[config.mk]
export PLATFORM = ihp-sg13g2
export DESIGN_NAME = ps2_key_packer
export DESIGN_NICKNAME = d
export VERILOG_FILES = /design/src/rtl/ps2_key_packer.sv
export SDC_FILE = /design/constraint.sdc
export NUM_CORES = 1
export LEC_CHECK = 0
export BUFFER_PORTS_ARGS = -buffer_cell sg13g2_buf_2
export CAP_MARGIN = 30
export CORE_ASPECT_RATIO = 0.5
export CORE_MARGIN = 24
export CORE_UTILIZATION = 60
export DETAILED_ROUTE_END_ITERATION = 10
export GPL_TIMING_DRIVEN = 1
export PLACE_DENSITY = 0.81
export SLEW_MARGIN = 10
export SYNTH_ARGS = -nofsm -noshare
export SYNTH_HDL_FRONTEND = slang
export SYNTH_SLANG_ARGS = --single-unit
[constraint.sdc]
create_clock -name clk_sys -period 3.5 [get_ports clk_sys]
set_input_delay 0.525 -clock clk_sys [delete_from_list [all_inputs] [get_ports clk_sys]]
set_output_delay 0.525 -clock clk_sys [all_outputs]
set_load 0.02 [all_outputs]
[src/rtl/ps2_key_packer.sv]
// ----------------------------------------------------------------------------
// ps2_key_packer
//   Packs a PS/2 scan-code byte stream into a 65-bit key event word. The word
//   is updated once per complete make/break sequence. This includes plain
//   codes, E0-extended codes, and the PRNSCR and PAUSE sequences.
//
// Ports
//   clk_sys     in   1  system clock, rising edge
//   reset_n     in   1  synchronous active-low reset
//   byte_in     in   8  received scan-code byte
//   byte_valid  in   1  one-cycle qualifier for byte_in
//   ps2_key     out 65  [63:0] right-aligned sequence, [64] toggles per event
//   key_strobe  out  1  one-cycle pulse with each ps2_key update
//   busy        out  1  a partial sequence is being held
// ----------------------------------------------------------------------------
module ps2_key_packer #(
   parameter int unsigned TIMEOUT_CYCLES = 1000000,
   parameter bit          FILTER_RESP    = 1'b1
) (
   input  logic        clk_sys,
   input  logic        reset_n,
   input  logic [7:0]  byte_in,
   input  logic        byte_valid,
   output logic [64:0] ps2_key,
   output logic        key_strobe,
   output logic        busy
);

   localparam int unsigned TW = $clog2(TIMEOUT_CYCLES + 1);
   // The partial sequence is dropped on the edge where the counter would reach
   // TIMEOUT_CYCLES-1.
   localparam logic [TW-1:0] TMR_LAST = TW'(TIMEOUT_CYCLES - 2);

   typedef enum logic [1:0] {
      S_IDLE    = 2'd0,
      S_COLLECT = 2'd1,
      S_PAUSE   = 2'd2
   } state_t;

   function automatic logic is_prefix(input logic [7:0] b);
      return (b == 8'hE0) || (b == 8'hF0) || (b == 8'hE1);
   endfunction

   function automatic logic is_resp(input logic [7:0] b);
      return (b == 8'h00) || (b == 8'hAA) || (b == 8'hEE) ||
             (b == 8'hFA) || (b == 8'hFE) || (b == 8'hFF);
   endfunction

   state_t         state_q, state_d;
   logic [63:0]    acc_q, acc_d;
   logic [3:0]     cnt_q, cnt_d;
   logic [TW-1:0]  tmr_q, tmr_d;
   logic [64:0]    key_q, key_d;
   logic           strobe_q, strobe_d;
   logic           busy_q;

   logic [63:0]    shifted_s;
   logic           timeout_s;
   logic           fresh_s;
   logic           done_s;
   logic [63:0]    done_word_s;

   assign shifted_s = {acc_q[55:0], byte_in};
   assign timeout_s = (state_q != S_IDLE) && (tmr_q == TMR_LAST);
   // These bytes start a new sequence: bytes in idle, a byte on the timeout
   // cycle, and a 9th byte outside PAUSE (overflow).
   assign fresh_s   = (state_q == S_IDLE) || timeout_s ||
                      ((state_q == S_COLLECT) && (cnt_q == 4'd8));

   // Next-state, accumulator, timeout counter and event word logic.
   always_comb begin
      state_d     = state_q;
      acc_d       = acc_q;
      cnt_d       = cnt_q;
      tmr_d       = tmr_q;
      key_d       = key_q;
      strobe_d    = 1'b0;
      done_s      = 1'b0;
      done_word_s = 64'd0;

      if (byte_valid) begin
         tmr_d = '0;
         if (fresh_s) begin
            state_d = S_IDLE;
            acc_d   = 64'd0;
            cnt_d   = 4'd0;
            if (FILTER_RESP && is_resp(byte_in)) begin
               state_d = S_IDLE;
            end else if (byte_in == 8'hE1) begin
               state_d = S_PAUSE;
               acc_d   = {56'd0, byte_in};
               cnt_d   = 4'd1;
            end else if (is_prefix(byte_in)) begin
               state_d = S_COLLECT;
               acc_d   = {56'd0, byte_in};
               cnt_d   = 4'd1;
            end else begin
               done_s      = 1'b1;
               done_word_s = {56'd0, byte_in};
            end
         end else if (state_q == S_PAUSE) begin
            // PAUSE has fixed length, so its byte values do not matter.
            if (cnt_q == 4'd7) begin
               done_s      = 1'b1;
               done_word_s = shifted_s;
            end else begin
               acc_d = shifted_s;
               cnt_d = cnt_q + 4'd1;
            end
         end else begin
            // E0 12 and E0 F0 7C are the first halves of PRNSCR make and
            // break, so they do not end the sequence.
            if (!is_prefix(byte_in) &&
                !((cnt_q == 4'd1) && (acc_q == 64'h0000_0000_0000_00E0) && (byte_in == 8'h12)) &&
                !((cnt_q == 4'd2) && (acc_q == 64'h0000_0000_0000_E0F0) && (byte_in == 8'h7C))) begin
               done_s      = 1'b1;
               done_word_s = shifted_s;
            end else begin
               acc_d = shifted_s;
               cnt_d = cnt_q + 4'd1;
            end
         end
      end else if (timeout_s) begin
         state_d = S_IDLE;
         acc_d   = 64'd0;
         cnt_d   = 4'd0;
         tmr_d   = '0;
      end else if (state_q != S_IDLE) begin
         tmr_d = tmr_q + TW'(1);
      end else begin
         tmr_d = '0;
      end

      if (done_s) begin
         key_d    = {~key_q[64], done_word_s};
         strobe_d = 1'b1;
         state_d  = S_IDLE;
         acc_d    = 64'd0;
         cnt_d    = 4'd0;
      end else begin
         strobe_d = 1'b0;
      end
   end

   // State and output registers with synchronous active-low reset.
   always_ff @(posedge clk_sys) begin
      if (!reset_n) begin
         state_q  <= S_IDLE;
         acc_q    <= 64'd0;
         cnt_q    <= 4'd0;
         tmr_q    <= '0;
         key_q    <= 65'd0;
         strobe_q <= 1'b0;
         busy_q   <= 1'b0;
      end else begin
         state_q  <= state_d;
         acc_q    <= acc_d;
         cnt_q    <= cnt_d;
         tmr_q    <= tmr_d;
         key_q    <= key_d;
         strobe_q <= strobe_d;
         busy_q   <= (state_d != S_IDLE);
      end
   end

   assign ps2_key    = key_q;
   assign key_strobe = strobe_q;
   assign busy       = busy_q;

endmodule

==> results_dict.tcl, run 1 <==
set metrics [dict create \
    status "finished with violations" \
    violations "fanout limit" \
    synthMuxAreaShare_pct 0.1373 \
    grt_pass1_wl_um 39380 \
    die-area_um2 39450 \
    tap_cells 0 \
    gp_congestion 0.4969 \
    layout-drive-gt1-share_pct 14.84 \
    max-cap-violations 0 \
    drtIter0Drc 511 \
    synthFlopType "dfrbpq_1" \
    worstMarginPinSlew_ns 0.4388 \
    finClkSkew_ns 0.006628 \
    syn2layout_area_growth_pct 22.77 \
    hold_viol_final 0 \
    post_drt_wl_per_cell_um 24.23 \
    synth_compound_area_share_pct 12.34 \
    ios 78 \
    cts_root_buffer "buf_8" \
    post-route-period-util_pct 74.16 \
    crit_arrival_ns 2.83 \
    maxSlewHeadroom_pct 82.50 \
    p_leak_nw 424.9 \
    tritoncts "built" \
    yosysUniqueCellTypes 33 \
    h-tree-depth 5 \
    synth-seq-cells 157 \
    clk_pin_slew_worst_paths_ns 0.03 \
    irDropWorstVdd_mv 3.379 \
    dp_hpwl_um 18850 \
    drv_fanout 1 \
    cpMostUsedCell "buf_1" \
    cp-end-kind "flip-flop" \
    antenna_found_initial 0 \
    critical_path_peak_fanout 8 \
    preCtsSetupSlack_ns 0.7837 \
    synthTopCellsByArea "dfrbpq_1 (58%), nor2_1 (5.3%), o21ai_1 (5.2%)" \
    rsz0062_at_grt "no" \
    synth_cells 747 \
    hold_path_end "ps2_key[48]" \
    synth_top_cell_area_share_pct 58.20 \
    ctsResizeCount 0 \
    num_antenna_cells 0 \
    p_per_area_nw_per_um2 276.5 \
    numPortBuffers 77 \
    clock_latency_ns 0.37 \
    startpoint_type "flip-flop" \
    final_nets 1041 \
    cts.sinks 157 \
    crit_required_ns 3.73 \
    fp.dieH_um 153.0 \
    synth.avg_cell_area_um2 17.69 \
    hold_path_class "reg2reg" \
    setup_tns_ns 0 \
    postCtsSetupBuffers 0 \
    reg2reg_from "acc_q[41]" \
    numCtsBuffers 49 \
    min_path_cells 2 \
    max_freq_mhz 385.3 \
    grt_use_total_pct 8.460 \
    viasPerCell 5.780 \
    drt-total-wl_um 24980 \
    ys_seq_area_share_pct 58.20 \
    rr_endpoint "ps2_key[47]" \
    dr.pass1.iters 5 \
    hp-start "ps2_key[48]" \
    worstPathCellList "nor4_1 -> nand4_1 -> nor3_1 -> nand4_1 -> a221oi_1 -> buf_1 -> buf_1 -> buf_1 -> nand2_2 -> o21ai_1" \
    regToRegSetupSlack_ns 0.90 \
    coreArea_um2 21410 \
    cp_slowest_cell "a221oi_1" \
    ctsLongestPathBuffers 3 \
    synthSimpleGateAreaFrac_pct 18.52 \
    ys_top_cells_by_count "dfrbpq_1 (157), nor2_1 (96), o21ai_1 (76)" \
    synth-xor-area-share_pct 2.087 \
    start_util_pct 61.74 \
    setup_ws_ns 0.9045 \
    rows 27 \
    slowest_delay_ns 0.40 \
    grt_pass1_vias 5857 \
    worstSetupPathType "reg2reg" \
    ant_nets 0 \
    drc 0 \
    syn-cell-area_um2 13220 \
    period_needed_ns 2.596 \
    report.final.slew_viol_count 0 \
    dr_total_vias 5959 \
    hold_buffers 0 \
    synth_most_common_cell "dfrbpq_1" \
    grt_overflow 0 \
    ys_warn_count 1 \
    grt_max_degree 17 \
    synth_comb_area_leader "simple AND/OR/NAND/NOR gates" \
    die_w_um 257.9 \
    reg2regPathDepth 10 \
    setup_violations 0 \
    yosysTopAreaCell "dfrbpq_1" \
]
==> where the power goes <==
group	internal, mW	switching, mW	total [mW]
sequential	2.44	0.00294	2.44
combinational	0.0214	0.0724	0.0939
clock	1.36	0.594	1.95
total	3.82	0.669	4.49
==> critical path, delay by kind of cell, from the launching register on <==
kind,cells,cell delay (ns)
AND/OR/NAND/NOR,5,1.12
AO/OA/AOI/OAI,2,0.45
flip-flops,1,0.22
buffers and inverters,3,0.67
==> final cells by class <==
cell class	instances	area (um2)
Timing Repair Buffer	136	1138
Fill cell	905	5180
Clock buffer	49	1504
Tie cell	157	1139
Clock inverter	3	16.33
Inverter	67	364.7
Sequential cell	157	7691
Multi-Input combinational cell	462	4375
==> worst max-delay path by stage <==
stage                     from          end  slack (ns)  depth (start not counted)
floorplan           byte_in[1]     acc_q[7]        1.65                         12
global placement    byte_in[6]  ps2_key[52]        0.85                         11
detailed placement  byte_in[4]  ps2_key[52]        0.78                         11
CTS                  acc_q[41]  ps2_key[47]        0.92                         10
global route         acc_q[41]  ps2_key[47]        0.68                         10
finish               acc_q[41]  ps2_key[47]        0.90                         10
==> registers in the layout, indices dropped and copies added, names as in the netlist <==
signal,count
ps2_key,65
acc_q,64
tmr_q,20
cnt_q,4
state_q,2
busy,1
key_strobe,1
==> kinds of logic after synthesis <==
group,Yosys count
AO/OA/AOI/OAI,162
XOR/XNOR,19
buffers and inverters,127
flip-flops,157
multiplexers,1
other,1
AND/OR/NAND/NOR,280
==> metal layers <==
layer | wire, um | track usage [%] | share of wire, %
Metal5 | 3 | 0 | 0.012
Metal4 | 1304 | 0.1425 | 5.2
Metal3 | 10090 | 12.63 | 40
Metal2 | 13580 | 22.05 | 54
==> cell usage in the layout (no fill, tap or decap), drive strengths merged, types with 7 or more instances in the layout <==
cell type	instances
buf	185
tiehi	157
a21oi	13
nand3	21
nand2	89
and4	7
inv	70
a22oi	63
a221oi	7
nor2	96
and2	7
nand4	11
o21ai	76
nor3	10
xnor2	8
dfrbpq	157
nor4	18
xor2	11
==> stage by stage <==
| stage | hold slack, ns | instance area, um2 | util [%] | instances | power [mW] |
|---|---|---|---|---|---|
| 2_1_floorplan | 0.2563 | 14350 | - | 903 | 2.546 |
| 3_3_place_gp | 0.2710 | 14710 | 68.70 | 979 | 2.550 |
| 3_5_place_dp | 0.2749 | 14710 | 68.70 | 979 | 2.552 |
| 4_1_cts | 0.2823 | 16230 | 75.80 | 1031 | 4.496 |
| 5_1_grt | 0.2948 | 16230 | 75.80 | 1031 | 4.601 |
| 6_report | 0.2783 | 16230 | 75.80 | 1031 | 4.488 |
Power figures use the tool's default switching activity.
==> inputs of run 2 (changes only) <==
- CORE_UTILIZATION: 60 -> 53
- PLACE_DENSITY: 0.81 -> 0.75
- clock period: 3.5 -> 2.3 ns (I/O delays scaled with it)
==> results_dict.tcl, run 2 (synthesis gave the netlist of run 1 again) <==
set metrics [dict create \
    final_nets 1048 \
    cts.sinks 157 \
    die_w_um 271.3 \
    hold_viol_final 0 \
    metal3_length_um 10500 \
    numPortBuffers 77 \
    reg2reg_from "tmr_q[2]" \
    dp_cells 985 \
    post-route-period-util_pct 92.51 \
    hold_path_class "in2reg" \
    grt_pass1_wl_um 39680 \
    post-route-util_pct 69.00 \
    worstSetupPathType "reg2reg" \
    startpoint_type "flip-flop" \
    post_drt_wl_per_cell_um 24.38 \
    h-tree-depth 5 \
    worstMarginPinSlew_ns 0.3208 \
    placed_area_um2 14760 \
    tap_cells 0 \
    max-cap-violations 0 \
    p_leak_nw 553.3 \
    ant_nets 0 \
    seq_area_um2 7691 \
    clk_pin_slew_worst_paths_ns 0.03 \
    num_antenna_cells 0 \
    max_freq_mhz 470.0 \
    startpoint "tmr_q[2]" \
    maxSlewHeadroom_pct 87.20 \
    drt-total-wl_um 25310 \
    final_area_um2 16300 \
    fillers 1111 \
    setup_violations 0 \
    largest_reg_flops 65 \
    dp_hpwl_um 19120 \
    rows 28 \
    die-area_um2 43320 \
    coreArea_um2 23620 \
    fp.dieH_um 159.7 \
    layout-drive-gt1-share_pct 15.32 \
    ios 78 \
    dr_total_vias 5852 \
    dr_wl_metal4_um 774 \
    period_needed_ns 2.128 \
    violations "fanout limit" \
    ctsLongestPathBuffers 3 \
    hp-start "reset_n" \
    p_per_area_nw_per_um2 420.1 \
    antenna_found_initial 0 \
    finClkSkew_ns 0.01247 \
    status "finished with violations" \
    setup_ws_ns 0.1723 \
    report.final.slew_viol_count 0 \
    cts_root_buffer "buf_8" \
    rsz0062_at_grt "no" \
    grt_use_total_pct 7.724 \
    clock_latency_ns 0.37 \
    hold_buffers 0 \
    syn2layout_area_growth_pct 23.32 \
    mostFrequentLayoutCells "dfrbpq_1 (157), tiehi (157), nor2_1 (96), buf_2 (83), o21ai_1 (76)" \
    multi_input_area_um2 4382 \
    preCtsSetupSlack_ns -0.01998 \
    numCtsBuffers 49 \
    finalNonFillerCells 1038 \
    tritoncts "built" \
    wl_metal2_um 14030 \
    cp-end-kind "flip-flop" \
    irDropWorstVdd_mv 15.46 \
    crit_arrival_ns 2.37 \
    drtIter0Drc 377 \
    grt_max_degree 17 \
    start_util_pct 55.95 \
    critical_path_peak_fanout 8 \
    viasPerCell 5.638 \
    p_total_mw 6.847 \
    dr.pass1.iters 5 \
    grt_pass1_vias 5864 \
    crit_required_ns 2.54 \
    drv_fanout 1 \
    drc 0 \
    grt_overflow 0 \
    gp_congestion 0.4985 \
]
run 2: changes by cell type in the layout (fill, tap and decap cells not counted), sizes merged:
cell  before  now
buf      185  192
run 2: layer usage:
layer   up-vias  track usage [%]  share of wire, %
Metal5        -                0                 0
Metal4        0          0.06924               3.1
Metal3      158            11.74                41
Metal2     2613            19.91                55
Metal1     3081                -                 -
run 2: worst paths after layout:
kind / depth (start not counted) / end / slack, ns
min: 3 / ps2_key[1] / 0.21
max: 9 / acc_q[25] / 0.17
max reg2reg: 9 / acc_q[25] / 0.17
min reg2reg: 2 / ps2_key[32] / 0.28
run 2: critical path, stage by stage, from the launching register on:
cell      delay, ns
dfrbpq_1       0.22
nand4_1        0.27
nor4_2         0.19
nand3_1        0.17
a221oi_1       0.32
a22oi_1        0.22
nand2_2        0.12
buf_1          0.19
buf_1          0.21
nor2_1         0.08
run 2: layout make-up:
class	count	area share [%]
clock buffers	49	9.228
clock inverters	3	0.1002
inverters	67	2.237
multi-input cells	462	26.88
flip-flops and latches	157	47.18
tie cells	157	6.990
repair buffers	143	7.380
run 2: repair_timing:
action,CTS,global route
setup buffers,0,1
endpoints found under the setup margin,0,42
endpoints found under the hold margin,0,0
gates resized for setup,0,2
run 2: metrics by stage:
step	setup TNS [ns]	hold slack, ns
6_report	0	0.2113
5_1_grt	0	0.1971
4_1_cts	0	0.1890
3_5_place_dp	-0.08556	0.2741
3_3_place_gp	0	0.2695
2_1_floorplan	0	0.2563
run 2: power by group:
part	switching (mW)	internal (mW)
Sequential	0.00523	3.71
Combinational	0.112	0.0342
Clock	0.918	2.06
==> inputs of run 3 (changes only) <==
- ABC_AREA: not set -> 1
- CORE_UTILIZATION: 53 -> 35
- PLACE_DENSITY: 0.75 -> 0.51
==> results_dict.tcl, run 3 <==
set metrics [dict create \
    worstSetupPathType "reg2reg" \
    crit_required_ns 2.46 \
    max-cap-violations 0 \
    reg2regPathDepth 12 \
    h-tree-depth 5 \
    drv_fanout 1 \
    finClkSkew_ns 0.007028 \
    grt_max_degree 17 \
    ys_warn_count 1 \
    grt_overflow 0 \
    finalNonFillerCells 1403 \
    maxSlewHeadroom_pct 87.99 \
    start_util_pct 35.62 \
    synth-seq-cells 157 \
    synth_top_cell_area_share_pct 51.43 \
    ant_nets 0 \
    dp_cells 1351 \
    final_common_cell "nand2_1" \
    critical_path_peak_fanout 8 \
    synth_cells 1080 \
    period_needed_ns 1.957 \
    violations "fanout limit" \
    p_total_mw 8.097 \
    holdWs_ns 0.2543 \
    tritoncts "built" \
    p_per_area_nw_per_um2 421.6 \
    cts_root_buffer "buf_16" \
    syn2layout_area_growth_pct 28.42 \
    ys_top_cells_by_count "nand2_1 (278), nor2_1 (199), dfrbpq_1 (157)" \
    hold_buffers 0 \
    yosysTopAreaCell "dfrbpq_1" \
    multi_input_area_um2 6040 \
    hold_viol_final 0 \
    drc 0 \
    final_area_um2 19210 \
    synthTopCellsByArea "dfrbpq_1 (51%), nand2_1 (13%), nor2_1 (9.7%)" \
    status "finished with violations" \
    largest_reg_flops 65 \
    tap_cells 0 \
    synth.avg_cell_area_um2 13.85 \
    ios 78 \
    setup_tns_ns 0 \
    min_path_cells 3 \
    yosysUniqueCellTypes 26 \
    startpoint_type "flip-flop" \
    ctsLongestPathBuffers 3 \
    rows 38 \
    irDropWorstVdd_mv 27.86 \
    clk_pin_slew_worst_paths_ns 0.02 \
    post_drt_wl_per_cell_um 21.25 \
    report.final.slew_viol_count 0 \
    worstMarginPinSlew_ns 0.3012 \
    coreArea_um2 41990 \
    grt_pass1_wl_um 48070 \
    setup_violations 0 \
    layout-drive-gt1-share_pct 11.26 \
    dr.pass1.iters 4 \
    grt_use_total_pct 6.129 \
    final_nets 1413 \
    p_leak_nw 1507 \
    syn-cell-area_um2 14960 \
    fp.dieH_um 194.2 \
    max_freq_mhz 510.9 \
    grt_pass1_vias 7796 \
    seq_area_um2 7691 \
    clock_latency_ns 0.29 \
    cts.sinks 157 \
    die-area_um2 66080 \
    postCtsSetupBuffers 0 \
    gp_congestion 0.4723 \
    cp-end-kind "flip-flop" \
    post-route-period-util_pct 85.09 \
    placed_area_um2 16970 \
    crit_arrival_ns 2.12 \
    antenna_found_initial 0 \
    dr_total_vias 7140 \
    numCtsBuffers 49 \
    synth_most_common_cell "nand2_1" \
    synthFlopType "dfrbpq_1" \
    die_w_um 340.3 \
    mostFrequentLayoutCells "nand2_1 (278), nor2_1 (199), dfrbpq_1 (157), tiehi (157), nand3_1 (144)" \
    drtIter0Drc 180 \
    hold_path_class "in2reg" \
    dp_hpwl_um 23570 \
    viasPerCell 5.089 \
    ys_seq_area_share_pct 51.43 \
    drt-total-wl_um 29810 \
    ctsResizeCount 0 \
    fillers 2595 \
    numPortBuffers 77 \
    rsz0062_at_grt "no" \
    num_antenna_cells 0 \
]
==> run 3: changes by cell type in the layout (fill, tap and decap cells not counted), moves of 12 or more <==
| cell | delta |
|---|---|
| nand2_2 | -17 |
| buf_8 | -31 |
| buf_16 | +33 |
| nor4_1 | -12 |
| o21ai_1 | -70 |
| nor2_1 | +103 |
| buf_1 | +33 |
| a22oi_1 | -62 |
| inv_1 | +29 |
| a21oi_1 | +63 |
| nand2_1 | +210 |
| nand3_1 | +123 |
==> run 3: worst paths after layout <==
path	from	to	slack, ns
max	tmr_q[4]	acc_q[37]	0.34
max reg2reg	tmr_q[4]	acc_q[37]	0.34
min reg2reg	ps2_key[37]	ps2_key[37]	0.29
min	byte_in[5]	ps2_key[5]	0.25
==> run 3: where the power goes <==
| group | internal [mW] | total [mW] | switching [mW] |
|---|---|---|---|
| registers | 3.72 | 3.72 | 0.00332 |
| clock network | 3.09 | 4.19 | 1.11 |
| logic | 0.0442 | 0.184 | 0.140 |
| total | 6.85 | 8.10 | 1.25 |
==> run 3: per-layer routing <==
layer | wire (um) | global-route usage [%] | vias to the layer above
Metal1 | - | - | 4015
Metal2 | 15760 | 14.42 | 3070
Metal3 | 13880 | 10.54 | 55
Metal4 | 175 | 0 | 0
Metal5 | 0 | 0 | -
==> run 3: kinds of logic after synthesis <==
kind of cell / count (synthesis) / share of synthesized area (%)
other cells: 1 / 0.04853
compound gates: 83 / 5.046
flops: 157 / 51.43
buf+inv: 168 / 8.140
xor+xnor: 1 / 0.09705
simple gates: 670 / 35.24
==> run 3: critical path, cell delays in order (launching register included) <==
cell,delay (ns)
dfrbpq_1,0.19
nand2_1,0.08
nor4_1,0.22
nand3_1,0.20
nand2_1,0.10
buf_1,0.17
o21ai_1,0.11
nand2_1,0.07
nand2_2,0.10
nand2_1,0.17
buf_4,0.17
buf_1,0.18
a21oi_1,0.08
==> run 3: final cells by class <==
type                       count  area share, %
sequential                   157          40.04
multi-input combinational    754          31.45
clock buffer                  49          11.57
timing repair buffer         186          8.162
tie                          157          5.932
inverter                      97          2.758
clock inverter                 3        0.08502
==> run 3: through the flow <==
stage	utilization, %	setup WS [ns]
finish	45.74	0.3428
detailed placement	40.41	0.2906
global placement	40.41	0.3184
global route	45.74	0.08286
CTS	45.74	0.3086
floorplan	-	0.7905
